==> src/rtl/mem_port_arbiter.sv <==
// Shares one single-ported memory bus between instruction fetch and the MEM stage.
// MEM goes first; the pipeline is held until every pending access of the cycle is served.
module mem_port_arbiter #(
   parameter int unsigned TIMEOUT_CYCLES = 32'd256
) (
   input  logic        ACLK,
   input  logic        ARESETn,
   input  logic        if_req_i,
   input  logic [31:0] if_addr_i,
   output logic [31:0] if_rdata_o,
   input  logic        mem_read_c_i,
   input  logic        mem_write_c_i,
   input  logic [31:0] mem_addr_i,
   input  logic [31:0] mem_wdata_i,
   input  logic [3:0]  mem_wstrb_i,
   output logic [31:0] mem_rdata_o,
   output logic        stall_c_o,
   output logic        bus_req_o,
   output logic        bus_we_o,
   output logic [31:0] bus_addr_o,
   output logic [31:0] bus_wdata_o,
   output logic [3:0]  bus_wstrb_o,
   input  logic        bus_gnt_i,
   input  logic        bus_rvalid_i,
   input  logic [31:0] bus_rdata_i,
   output logic        err_o
);

   localparam int unsigned CNT_W = (TIMEOUT_CYCLES > 32'd1) ? $clog2(TIMEOUT_CYCLES) : 1;
   localparam logic [CNT_W-1:0] CNT_LAST = CNT_W'(TIMEOUT_CYCLES - 32'd1);
   localparam logic [CNT_W-1:0] CNT_ONE  = CNT_W'(32'd1);
   localparam logic [CNT_W-1:0] CNT_ZERO = CNT_W'(32'd0);
   localparam logic             TO_EN    = (TIMEOUT_CYCLES != 32'd0);

   typedef enum logic [1:0] {
      ST_IDLE = 2'd0,
      ST_REQ  = 2'd1,
      ST_RESP = 2'd2
   } state_t;

   state_t            state_r;
   state_t            state_nxt_s;
   logic              owner_mem_r;
   logic              if_served_r;
   logic              mem_served_r;
   logic [CNT_W-1:0]  cnt_r;
   logic              bus_req_r;
   logic              bus_we_r;
   logic [31:0]       bus_addr_r;
   logic [31:0]       bus_wdata_r;
   logic [3:0]        bus_wstrb_r;
   logic [31:0]       if_rdata_r;
   logic [31:0]       mem_rdata_r;
   logic              err_r;

   logic              mem_act_s;
   logic              if_pend_s;
   logic              mem_pend_s;
   logic              busy_s;
   logic              timeout_s;
   logic              rvalid_ok_s;
   logic              abort_s;
   logic              done_s;
   logic              if_resp_s;
   logic              mem_resp_s;
   logic              if_done_s;
   logic              mem_done_s;
   logic              stall_s;
   logic              start_s;
   logic              start_mem_s;
   logic [31:0]       resp_data_s;

   assign mem_act_s   = mem_read_c_i | mem_write_c_i;
   assign if_pend_s   = if_req_i & ~if_served_r;
   assign mem_pend_s  = mem_act_s & ~mem_served_r;
   assign busy_s      = (state_r == ST_REQ) | (state_r == ST_RESP);
   assign timeout_s   = TO_EN & busy_s & (cnt_r == CNT_LAST);
   assign rvalid_ok_s = (state_r == ST_RESP) & bus_rvalid_i;
   // A response landing in the last allowed cycle still counts as a real response.
   assign abort_s     = timeout_s & ~rvalid_ok_s;
   assign done_s      = rvalid_ok_s | abort_s;
   assign resp_data_s = rvalid_ok_s ? bus_rdata_i : 32'd0;
   assign if_resp_s   = done_s & ~owner_mem_r;
   assign mem_resp_s  = done_s & owner_mem_r;
   assign if_done_s   = if_served_r | if_resp_s;
   assign mem_done_s  = mem_served_r | mem_resp_s;
   assign stall_s     = (if_req_i & ~if_done_s) | (mem_act_s & ~mem_done_s);

   // State register of the access sequencer.
   always_ff @(posedge ACLK or negedge ARESETn) begin
      if (!ARESETn) begin
         state_r <= ST_IDLE;
      end else begin
         state_r <= state_nxt_s;
      end
   end

   // Next-state logic and requester selection.
   always_comb begin
      state_nxt_s = state_r;
      start_s     = 1'b0;
      start_mem_s = 1'b0;
      case (state_r)
         ST_IDLE: begin
            if (mem_pend_s) begin
               start_s     = 1'b1;
               start_mem_s = 1'b1;
               state_nxt_s = ST_REQ;
            end else if (if_pend_s) begin
               start_s     = 1'b1;
               start_mem_s = 1'b0;
               state_nxt_s = ST_REQ;
            end else begin
               state_nxt_s = ST_IDLE;
            end
         end
         ST_REQ: begin
            if (abort_s) begin
               state_nxt_s = ST_IDLE;
            end else if (bus_gnt_i) begin
               state_nxt_s = ST_RESP;
            end else begin
               state_nxt_s = ST_REQ;
            end
         end
         ST_RESP: begin
            if (done_s) begin
               state_nxt_s = ST_IDLE;
            end else begin
               state_nxt_s = ST_RESP;
            end
         end
         default: begin
            state_nxt_s = ST_IDLE;
         end
      endcase
   end

   // Bus fields, timeout counter, response capture and served bookkeeping.
   always_ff @(posedge ACLK or negedge ARESETn) begin
      if (!ARESETn) begin
         owner_mem_r  <= 1'b0;
         if_served_r  <= 1'b0;
         mem_served_r <= 1'b0;
         cnt_r        <= CNT_ZERO;
         bus_req_r    <= 1'b0;
         bus_we_r     <= 1'b0;
         bus_addr_r   <= 32'd0;
         bus_wdata_r  <= 32'd0;
         bus_wstrb_r  <= 4'd0;
         if_rdata_r   <= 32'd0;
         mem_rdata_r  <= 32'd0;
         err_r        <= 1'b0;
      end else begin
         bus_req_r <= (state_nxt_s == ST_REQ);
         if (start_s) begin
            owner_mem_r <= start_mem_s;
            cnt_r       <= CNT_ZERO;
            bus_addr_r  <= start_mem_s ? mem_addr_i : if_addr_i;
            bus_we_r    <= start_mem_s & mem_write_c_i;
            bus_wdata_r <= (start_mem_s & mem_write_c_i) ? mem_wdata_i : 32'd0;
            bus_wstrb_r <= (start_mem_s & mem_write_c_i) ? mem_wstrb_i : 4'd0;
         end else if (busy_s) begin
            cnt_r <= cnt_r + CNT_ONE;
         end
         if (if_resp_s) begin
            if_rdata_r <= resp_data_s;
         end
         if (mem_resp_s && !bus_we_r) begin
            mem_rdata_r <= resp_data_s;
         end
         if (abort_s) begin
            err_r <= 1'b1;
         end
         // Flags only live until the pipeline advances; that edge starts a fresh set.
         if (!stall_s) begin
            if_served_r  <= 1'b0;
            mem_served_r <= 1'b0;
         end else begin
            if (if_resp_s) begin
               if_served_r <= 1'b1;
            end
            if (mem_resp_s) begin
               mem_served_r <= 1'b1;
            end
         end
      end
   end

   assign if_rdata_o  = if_rdata_r;
   assign mem_rdata_o = mem_rdata_r;
   assign stall_c_o   = stall_s;
   assign bus_req_o   = bus_req_r;
   assign bus_we_o    = bus_we_r;
   assign bus_addr_o  = bus_addr_r;
   assign bus_wdata_o = bus_wdata_r;
   assign bus_wstrb_o = bus_wstrb_r;
   assign err_o       = err_r;

endmodule
==> config.mk <==
export PLATFORM = ihp-sg13g2
export DESIGN_NAME = mem_port_arbiter
export DESIGN_NICKNAME = d
export VERILOG_FILES = /design/src/rtl/mem_port_arbiter.sv
export SDC_FILE = /design/constraint.sdc
export NUM_CORES = 1
export LEC_CHECK = 0
export BUFFER_PORTS_ARGS = -buffer_cell sg13g2_buf_2
export CORE_MARGIN = 24
export CORE_UTILIZATION = 25
export CTS_CLUSTER_DIAMETER = 60
export DETAILED_ROUTE_END_ITERATION = 10
export PLACE_DENSITY = 0.48
export SYNTH_ARGS = -nofsm -noshare
export SYNTH_HDL_FRONTEND = slang
export SYNTH_SLANG_ARGS = --single-unit
==> constraint.sdc <==
create_clock -name ACLK -period 1.76 [get_ports ACLK]
set_clock_uncertainty 0.05 [all_clocks]
set_input_delay 0.088 -clock ACLK [delete_from_list [all_inputs] [get_ports ACLK]]
set_output_delay 0.088 -clock ACLK [all_outputs]
set_load 0.005 [all_outputs]
Word-level counts from Yosys, hierarchy flattened
Cells that the tools add are included.

storage, ports and cells
  register bits after elaboration = 148
  input port bits = 139
  logic and storage cells = 67

cells by class
  add/sub/neg operators = 1
  equality and inequality tests = 6
  muxes and demuxes = 21
  bitwise operators = 22
  reduce and logical (&&, ||, !) cells = 4

operators with widths
  kind                                                             count
  32-bit two-way mux                                               3
  8-bit two-way mux                                                2
  1-bit two-way mux                                                11
  1-bit AND                                                        10
  8-bit by 1-bit adder with 8-bit output, second input constant    1
  8-bit == test, second input constant                             1
  2-bit two-way mux                                                3
  1-bit inverter                                                   6
  1-bit OR                                                         6
  2-bit one-hot mux with 3 select lines                            1
  2-bit by 1-bit == test with 1-bit output, second input constant  2
  4-bit two-way mux                                                1
  2-bit inequality test, second input constant                     2
  2-bit == test, second input constant                             1
  2-bit logical NOT                                                1
  2-bit nonzero test                                               1
  1-bit logical AND                                                1
  1-bit logical NOT                                                1

Logic depth before layout (Yosys ltp)
Gate-level depths: netlist of the first run.

  depth after elaboration = 11
  depth in mapped cells = 9
  mapped depth without buffers = 4

Worst setup path after synthesis of the first run
OpenSTA, ideal clock, no wires.

  kind = reg-to-reg
  from = register state_r[0]
  to = register mem_rdata_r[10] (netlist: mem_rdata_o[10])
  library setup time = 0.119 ns
  arrival = 1.070 ns
  required time = 1.591 ns
  path slack = 0.522 ns
  cell stages (with the launch flop) = 9
  cells stage by stage = dfrbpq_1 > buf_8 > xnor2_1 > or4_1 > buf_4 > a21o_1 > buf_8 > buf_16 > a21o_1

between the ends
  word-level cells in the longest chain between the ends = 7
  elaborated cells on any way between the ends = 11
  those cells by class = eq/ne: 2; mux: 1; bitwise: 7; reduce/logical: 1

ends and longest elaborated chain
  what                                                                              line    text
  start, declared                                                                   41      state_t state_r;
  start signal, assigned                                                            94      state_r <= state_nxt_s;
  2-bit by 1-bit == test with 1-bit output / 2-bit == test (equally long branches)  76, 78
  1-bit OR / 1-bit AND (equally long branches)                                      76, 78
  1-bit AND / 1-bit inverter (equally long branches)                                77, 80
  1-bit AND                                                                         80      assign abort_s = timeout_s & ~rvalid_ok_s;
  1-bit OR                                                                          81      assign done_s = rvalid_ok_s | abort_s;
  1-bit AND                                                                         84      assign mem_resp_s = done_s & owner_mem_r;
  1-bit logical AND                                                                 169     if (mem_resp_s && !bus_we_r) begin
  end signal, assigned                                                              170     mem_rdata_r <= resp_data_s;
  end, declared                                                                     53      logic [31:0] mem_rdata_r;

Several ways; a longest one is shown, not always the timed one.
A chain may end at the register's enable or synchronous reset.

Final worst setup path of the first run
  from = register state_r[1]
  to = register bus_addr_r[23] (netlist: bus_addr_o[23])

between the ends
  word-level cells in the longest chain between the ends = 3
  elaborated cells on any way between the ends = 4
  those cells by class = mux: 3; reduce/logical: 1

ends and longest elaborated chain
  what                  line  text
  2-bit logical NOT *   103   case (state_r)
  1-bit two-way mux     103
  32-bit two-way mux    159   bus_addr_r <= start_mem_s ? mem_addr_i : if_addr_i;
  end signal, assigned  159
  end, declared         49    logic [31:0] bus_addr_r;

Every way passes the cells marked *; elsewhere a longest branch is shown, timed or not.

==> impl_metrics.yaml, run 1 <==
critical_path:
  startpoint: "state_r[1]$_DFF_PN0_"
  worstPathArrival_ns: 1.83
  slowest_stage: "dlygate4sd3_1"
  cp_slowest_stage_delay_ns: 0.38
  critPathKind: "reg2reg"
  end_kind: "register"
  regToRegSetupSlack_ns: 0.12
  cp_cell_sequence: "or2_2 -> or3_1 -> buf_1 -> buf_1 -> nand3_1 -> nand3_1 -> dlygate4sd3_1"
  worstReg2RegStart: "state_r[1]$_DFF_PN0_"
  cp-start-kind: "register"
  worst_ep_required_time_ns: 1.96
  cp_max_fo: 8
clock_tree:
  clockBufferDepth: 3
  clock_latency_ns: 0.36
  root_buffer: "buf_8"
  clock-sinks: 147
  path_clk_slew_ns: 0.03
  htreeDepth: 5
  tritoncts: "done"
  cts_made_buffers: 49
layout:
  diodes: 0
  nets: 1311
  drive_above_1_share_pct: 29.8
  area_growth_pct: 53.6
floorplanning:
  core_sq_um: 47000
  io_pins: 275
  fp.dieH_um: 266
  nWellTaps: 0
  core.rowCount: 57
  initial_utilization_pct: 25.3
  dieArea_sq_um: 70900
  die_w_um: 266
timing:
  tns_ns: 0
  final-max-slew-violation-count: 0
  fin_ws_ns: 0.124
  relSlewSlack_pct: 89.4
  hold_viol: 0
  final-setup-viol-count: 0
  fmax_mhz: 611
  rsz0062_at_grt: "no"
  drv_fanout: 1
  min_period_over_period_pct: 92.9
  worst_slew_pin_slew_ns: 0.267
  hold_slack_ns: 0.0683
  finalCriticalPeriod_ns: 1.64
routing:
  routed_wirelength_um: 34700
  drt_first_pass_iters: 4
  final_antenna_net_count: 0
  remaining_drc_errors: 0
  vias: 6196
  wl_per_cell_um: 29.4
  vias_per_cell: 5.24
  drt_iter0_drc: 273
global_route:
  antenna_found_initial: 0
  grt_max_degree: 17
  grt_pass1_vias: 6907
  grt_pass1_wl_um: 50900
  globalRouteOverflowTotal: 0
  track_usage_pct: 6.45
run_status:
  violations: "fanout limit"
  status: "finished with violations"
logic_synthesis:
  yosysSeqAreaShare_pct: 60.5
  ys_seq_elements: 147
  syn_area_sq_um: 11900
  synth.most_common_cell: "dfrbpq_1"
  synth_nets: 803
  synth_cells: 664
  synth_top_cells_by_area: "dfrbpq_1, nand3_1, nand2_1"
  synth_top_area_share_pct: 60.5
  synth_area_per_cell_sq_um: 17.9
  ys_top_cells_by_count: "dfrbpq_1, nand3_1, nand2_1"
  ys_warn_count: 1
  post_synth_num_cell_types: 30
  synth_flop_cell: "dfrbpq_1"
  synth_area_leader_cell: "dfrbpq_1"
flow_run:
  max_cap_violations: 0
power_and_ir_drop:
  leakagePower_nw: 1940
  power.density_nw_per_um2: 795
  ir_drop_mv: 15.6
worst_hold_path:
  min_from: "mem_write_c_i"
  hold_path.class: "in2reg"
placement:
  place_ws_ns: 0.271
  hpwl_um: 26800
  gp_congestion: 0.572
  io_buffers: 274
metal layers:
metal | GRT usage, % | wire length (um) | vias to the layer above
Metal1 | - | - | 3299
Metal2 | 14.2 | 16700 | 2832
Metal3 | 11.8 | 17600 | 59
Metal4 | 0 | 366 | 6
Metal5 | 0 | 73 | -
registers in the layout, indices dropped and copies added, names as in the netlist:
name,count
owner_mem_r,1
cnt_r,8
bus_wstrb_o,4
bus_we_o,1
mem_served_r,1
bus_wdata_o,32
mem_rdata_o,32
state_r,2
err_o,1
bus_addr_o,32
if_served_r,1
if_rdata_o,32
where the power goes:
group | switching, mW | total, mW | internal [mW]
clock | 1.20 | 3.92 | 2.71
sequential | 0.464 | 6.87 | 6.41
combinational | 1.71 | 3.75 | 2.04
total | 3.38 | 14.5 | 11.2
path summary, 6_finish.rpt:
kind / to / cells past startpoint
min: bus_we_o$_DFFE_PN0P_ / 5
min in group asynchronous: bus_addr_o[9]$_DFFE_PN0P_ / 2
min reg2reg: err_o$_DFFE_PN0P_ / 1
max reg2reg: bus_addr_o[23]$_DFFE_PN0P_ / 7
max: bus_addr_o[23]$_DFFE_PN0P_ / 7
max in group asynchronous: mem_rdata_o[29]$_DFFE_PN0P_ / 5
placed cells by master (no fill, tap or decap), types with 2 or more instances in the layout:
| cell type | count |
|---|---|
| a21o_1 | 35 |
| a21oi_1 | 2 |
| a22oi_1 | 3 |
| and2_1 | 34 |
| buf_1 | 70 |
| buf_16 | 16 |
| buf_2 | 292 |
| buf_4 | 4 |
| buf_8 | 35 |
| dfrbpq_1 | 147 |
| dlygate4sd3_1 | 137 |
| inv_1 | 85 |
| nand2_1 | 102 |
| nand2b_1 | 5 |
| nand3_1 | 104 |
| nand3b_1 | 2 |
| nand4_1 | 3 |
| nor2_1 | 14 |
| nor2_2 | 2 |
| nor3_1 | 2 |
| o21ai_1 | 70 |
| or2_2 | 3 |
| xnor2_1 | 4 |
| xor2_1 | 5 |
layout make-up:
class | instances | area (sq um)
Clock buffer | 49 | 1500
Clock inverter | 13 | 70.8
Fill cell | 2898 | 28700
Inverter | 72 | 392
Multi-Input combinational cell | 397 | 3620
Sequential cell | 147 | 7200
Timing Repair Buffer | 505 | 5500
per-stage QoR:
stage | power, mW | cell area [sq um] | cells | utilization, %
finish | 14.5 | 18300 | 1183 | 38.9
CTS | 14.6 | 18200 | 1180 | 38.8
detailed placement | 10.1 | 14400 | 981 | 30.7
floorplan | 8.46 | 11900 | 664 | -
global route | 15.3 | 18300 | 1183 | 38.9
global placement | 10.1 | 14400 | 981 | 30.7
critical path: cells and delay by family (launching register included):
family | cells | cell delay (ns)
and+or+nand+nor | 4 | 0.52
buffers and inverters | 3 | 0.72
DFF | 1 | 0.23
cells by family (layout without fill, tap and decap cells):
| kind of cell | Yosys count | after routing | synth area share, % |
|---|---|---|---|
| AOI/OAI and AO/OA | 110 | 110 | 9.50 |
| xor gates and xnor gates | 9 | 9 | 1.10 |
| buffers and inverters | 120 | 639 | 9.15 |
| DFF | 147 | 147 | 60.5 |
| and+or+nand+nor | 278 | 278 | 19.8 |
timing repair:
item / in CTS / in global routing
resized for setup: 0 / 7
hold endpoints to repair: 138 / 0
hold buffers: 137 / 0
endpoints found under the setup margin: 0 / 19
setup buffers: 0 / 3
No activity file was read; power rests on OpenSTA's default activity.
==> run 2: changes to the inputs <==
Settings changed: REMOVE_ABC_BUFFERS from default to 1.
==> run 2 against run 1 <==
Die area unchanged. Critical path depth up 1. Utilization up 0.10 points. The flow still finishes with violations (fanout limit). Routed wire length grew 0.89%. Global-route usage hardly changed.
==> impl_metrics.yaml, run 2 (synthesis gave the netlist of run 1 again) <==
timing:
  min_period_over_period_pct: 93.9
  hold_slack_ns: 0.0705
  fmax_mhz: 605
  drv_fanout: 1
  hold_viol: 0
  worst_slew_pin_slew_ns: 0.316
  fin_ws_ns: 0.107
  final-max-slew-violation-count: 0
  relSlewSlack_pct: 87.4
  finalCriticalPeriod_ns: 1.65
  final-setup-viol-count: 0
layout:
  fin_cells: 1189
  area_growth_pct: 54.0
  nets: 1317
  layout_common_cells: "buf_2, dfrbpq_1, dlygate4sd3_1"
  final_common_cell: "buf_2"
  diodes: 0
  drive_above_1_share_pct: 29.1
routing:
  vias: 6191
  wl_metal2_um: 17700
  drt_iter0_drc: 264
  final_antenna_net_count: 0
  dr_wl_metal4_um: 215
  drt_first_pass_iters: 4
  wl_per_cell_um: 29.5
  dr.max_layer_used: "Metal4"
  metal3_length_um: 17100
  routed_wirelength_um: 35000
  vias_per_cell: 5.21
  remaining_drc_errors: 0
critical_path:
  cp-start-kind: "register"
  worst_ep_required_time_ns: 1.96
  worstPathArrival_ns: 1.85
  critPathKind: "reg2reg"
  cp_max_fo: 6
  end_kind: "register"
  regToRegSetupSlack_ns: 0.11
clock_tree:
  root_buffer: "buf_8"
  clockBufferDepth: 3
  cts_made_buffers: 49
  htreeDepth: 5
  clock-sinks: 147
  tritoncts: "done"
  clock_latency_ns: 0.37
  path_clk_slew_ns: 0.03
floorplanning:
  core_sq_um: 47000
  core.rowCount: 57
  dieArea_sq_um: 70900
  initial_utilization_pct: 25.3
  die_w_um: 266
  fp.dieH_um: 266
  nWellTaps: 0
  io_pins: 275
placement:
  hpwl_um: 27400
  io_buffers: 274
  place_ws_ns: 0.262
  gp_congestion: 0.574
  dp_cells: 988
global_route:
  grt_pass1_vias: 6867
  globalRouteOverflowTotal: 0
  grt_max_degree: 17
  track_usage_pct: 6.46
  grt_pass1_wl_um: 51000
  antenna_found_initial: 0
run_status:
  violations: "fanout limit"
  status: "finished with violations"
power_and_ir_drop:
  leakagePower_nw: 1930
  p_total_mw: 14.5
  ir_drop_mv: 14.0
  power.density_nw_per_um2: 792
worst_hold_path:
  hold_path.class: "in2reg"
flow_run:
  max_cap_violations: 0
[run 2: cell count changes in the layout (fill, tap and decap cells not counted), sizes merged]
cell	before	now
buf	417	423
[run 2: metal layers]
| layer | track usage, % | up-vias |
|---|---|---|
| Metal3 | 11.4 | 36 |
| Metal2 | 14.7 | 2831 |
| Metal4 | 0 | 0 |
| Metal5 | 0 | - |
| Metal1 | - | 3324 |
[run 2: final cells by class]
cell class	instances	area, sq um
repair buffers	511	5550
flip-flops and latches	147	7200
fillers	2942	28600
multi-input cells	397	3620
clock inverters	13	70.8
clock buffers	49	1500
inverters	72	392
[run 2: critical path: stages (launching register included)]
cell,delay (ns)
dfrbpq_1,0.22
or2_2,0.19
or3_1,0.20
buf_2,0.11
buf_2,0.11
buf_1,0.11
nand3_1,0.06
nand3_1,0.09
dlygate4sd3_1,0.40
[run 2: worst paths after layout]
check	from	to	cells after the start
worst max-delay path	state_r[1]$_DFF_PN0_	bus_addr_o[1]$_DFFE_PN0P_	8
worst min-delay path	mem_write_c_i	bus_wdata_o[14]$_DFFE_PN0P_	6
worst max register to register	state_r[1]$_DFF_PN0_	bus_addr_o[1]$_DFFE_PN0P_	8
worst min register to register	err_o$_DFFE_PN0P_	err_o$_DFFE_PN0P_	1
max in group asynchronous	ARESETn	mem_rdata_o[9]$_DFFE_PN0P_	5
min in group asynchronous	ARESETn	if_rdata_o[20]$_DFFE_PN0P_	2
[run 2: report_power, final]
| part | switching [mW] | total, mW | internal [mW] |
|---|---|---|---|
| clock | 1.21 | 3.93 | 2.71 |
| combinational | 1.69 | 3.70 | 2.00 |
| sequential | 0.481 | 6.89 | 6.41 |
| total | 3.39 | 14.5 | 11.1 |
[run 2: per-stage QoR]
stage                     cell area (sq um)  utilization (%)  TNS (ns)
after global placement                14500             30.9         0
after CTS                             18300             39.0         0
after detailed placement              14500             30.9         0
after global routing                  18300             39.0  -0.00293
final                                 18300             39.0         0
after floorplan                       11200                -    -17.39
[run 2: what timing repair did]
item,CTS,global route
pin swaps,0,2
setup buffers,0,2
setup endpoints to repair,1,9
hold buffers,137,0
endpoints found under the hold margin,139,0
resized for setup,1,5
==> run 3: changes to the inputs <==
Settings changed: SETUP_SLACK_MARGIN from default to 0.4.
==> run 3 against run 2 <==
Routed wire length rose by 1.7%. Combinational power fell by 6.8%. The run still ends with fanout limit unresolved. Via count rose by 1.7%. Design area rose by 1.3%. Global-route usage barely moved.
==> impl_metrics.yaml, run 3 (synthesis gave the netlist of run 1 again) <==
run_status:
  status: "finished with violations"
  violations: "fanout limit"
routing:
  remaining_drc_errors: 0
  routed_wirelength_um: 35600
  final_antenna_net_count: 0
  wl_per_cell_um: 29.5
  drt_iter0_drc: 289
  vias_per_cell: 5.22
  drt_first_pass_iters: 4
  vias: 6296
layout:
  nets: 1334
  layout_common_cells: "buf_2, dfrbpq_1, dlygate4sd3_1"
  final_common_cell: "buf_2"
  drive_above_1_share_pct: 30.3
  diodes: 0
  fill_cells: 2914
  fin_cells: 1206
  area_growth_pct: 56.0
critical_path:
  worstPathArrival_ns: 1.26
  cp_max_fo: 3
  startpoint: "cnt_r[1]$_DFFE_PN0P_"
  end_kind: "primary output"
  critPathKind: "reg2out"
  rr_worst_depth: 7
  cp-start-kind: "register"
  worstReg2RegStart: "cnt_r[1]$_DFFE_PN0P_"
  r2r_end: "if_rdata_o[15]$_DFFE_PN0P_"
  endpoint: "stall_c_o"
  worst_ep_required_time_ns: 1.62
  regToRegSetupSlack_ns: 0.37
timing:
  finalCriticalPeriod_ns: 1.39
  drv_fanout: 1
  hold_viol: 0
  worst_slew_pin_slew_ns: 0.291
  min_period_over_period_pct: 79.2
  fmax_mhz: 718
  tns_ns: 0
  fin_ws_ns: 0.367
  relSlewSlack_pct: 88.4
  final-max-slew-violation-count: 0
  final-setup-viol-count: 0
  rsz0062_at_grt: "yes"
clock_tree:
  cts_made_buffers: 49
  clock-sinks: 147
  tritoncts: "done"
  clockBufferDepth: 3
  htreeDepth: 5
  path_clk_slew_ns: 0.03
  clock_latency_ns: 0.37
  root_buffer: "buf_8"
global_route:
  globalRouteOverflowTotal: 0
  grt_pass1_vias: 6888
  grt_max_degree: 17
  antenna_found_initial: 0
  grt_pass1_wl_um: 51300
  track_usage_pct: 6.50
flow_run:
  max_cap_violations: 0
floorplanning:
  die_w_um: 266
  dieArea_sq_um: 70900
  initial_utilization_pct: 25.3
  core.rowCount: 57
  core_sq_um: 47000
  fp.dieH_um: 266
  io_pins: 275
  nWellTaps: 0
power_and_ir_drop:
  p_total_mw: 14.3
  ir_drop_mv: 11.8
  leakagePower_nw: 1930
  power.density_nw_per_um2: 769
placement:
  gp_congestion: 0.574
  hpwl_um: 27400
  io_buffers: 274
  dp_cells: 988
  place_ws_ns: 0.262
worst_hold_path:
  hold_path.class: "in2reg"
## run 3: area by class of cell
cell class	count	area, sq um	share of cell area, %
Sequential cell	147	7210	38.8
Timing Repair Buffer	528	5760	31.0
Multi-Input combinational cell	397	3630	19.6
Clock buffer	49	1500	8.10
Inverter	72	392	2.11
Clock inverter	13	70.8	0.381
## run 3: worst min path at each step
stage          depth (start not counted)             from  slack, ns                     endpoint
2_1_floorplan                          2   mem_wdata_i[0]       0.13   bus_wdata_o[0]$_DFFE_PN0P_
3_3_place_gp                           3   mem_wdata_i[0]       0.20   bus_wdata_o[0]$_DFFE_PN0P_
3_5_place_dp                           3  mem_wdata_i[18]       0.20  bus_wdata_o[18]$_DFFE_PN0P_
4_1_cts                                6    mem_write_c_i       0.03  bus_wdata_o[28]$_DFFE_PN0P_
5_1_grt                                6    mem_write_c_i       0.05  bus_wdata_o[28]$_DFFE_PN0P_
6_report                               6    mem_write_c_i       0.04  bus_wdata_o[14]$_DFFE_PN0P_
## run 3: critical path, cell delays in order (launching register included)
cell      delay, ns
dfrbpq_2       0.19
nand3_1        0.15
buf_2          0.13
nor4_2         0.11
or2_2          0.13
a22oi_1        0.07
buf_2          0.11
## run 3: metal layers
metal   vias up  wire (um)  global-route usage, %
Metal4        2        283                      0
Metal5        -          3                      0
Metal1     3354          -                      -
Metal3       58      17200                   11.4
Metal2     2882      18100                   14.9
## run 3: per-stage QoR
| stage | hold WS (ns) | util [%] | instance area [sq um] |
|---|---|---|---|
| finish | 0.0382 | 39.5 | 18600 |
| global route | 0.0487 | 39.5 | 18600 |
| CTS | 0.0349 | 39.1 | 18300 |
| detailed placement | 0.203 | 30.9 | 14500 |
| global placement | 0.199 | 30.9 | 14500 |
| floorplan | 0.134 | - | 11200 |
## run 3: what timing repair did
action	CTS	global route
hold endpoints to repair	139	0
setup buffers	3	16
endpoints found under the setup margin	111	123
gates resized for setup	7	22
hold buffers	137	0
pin swaps	3	9
## run 3: report_power, final
part           switching [mW]  internal [mW]
logic                    1.70           1.75
clock network            1.22           2.71
registers               0.474           6.42
total                    3.39           10.9
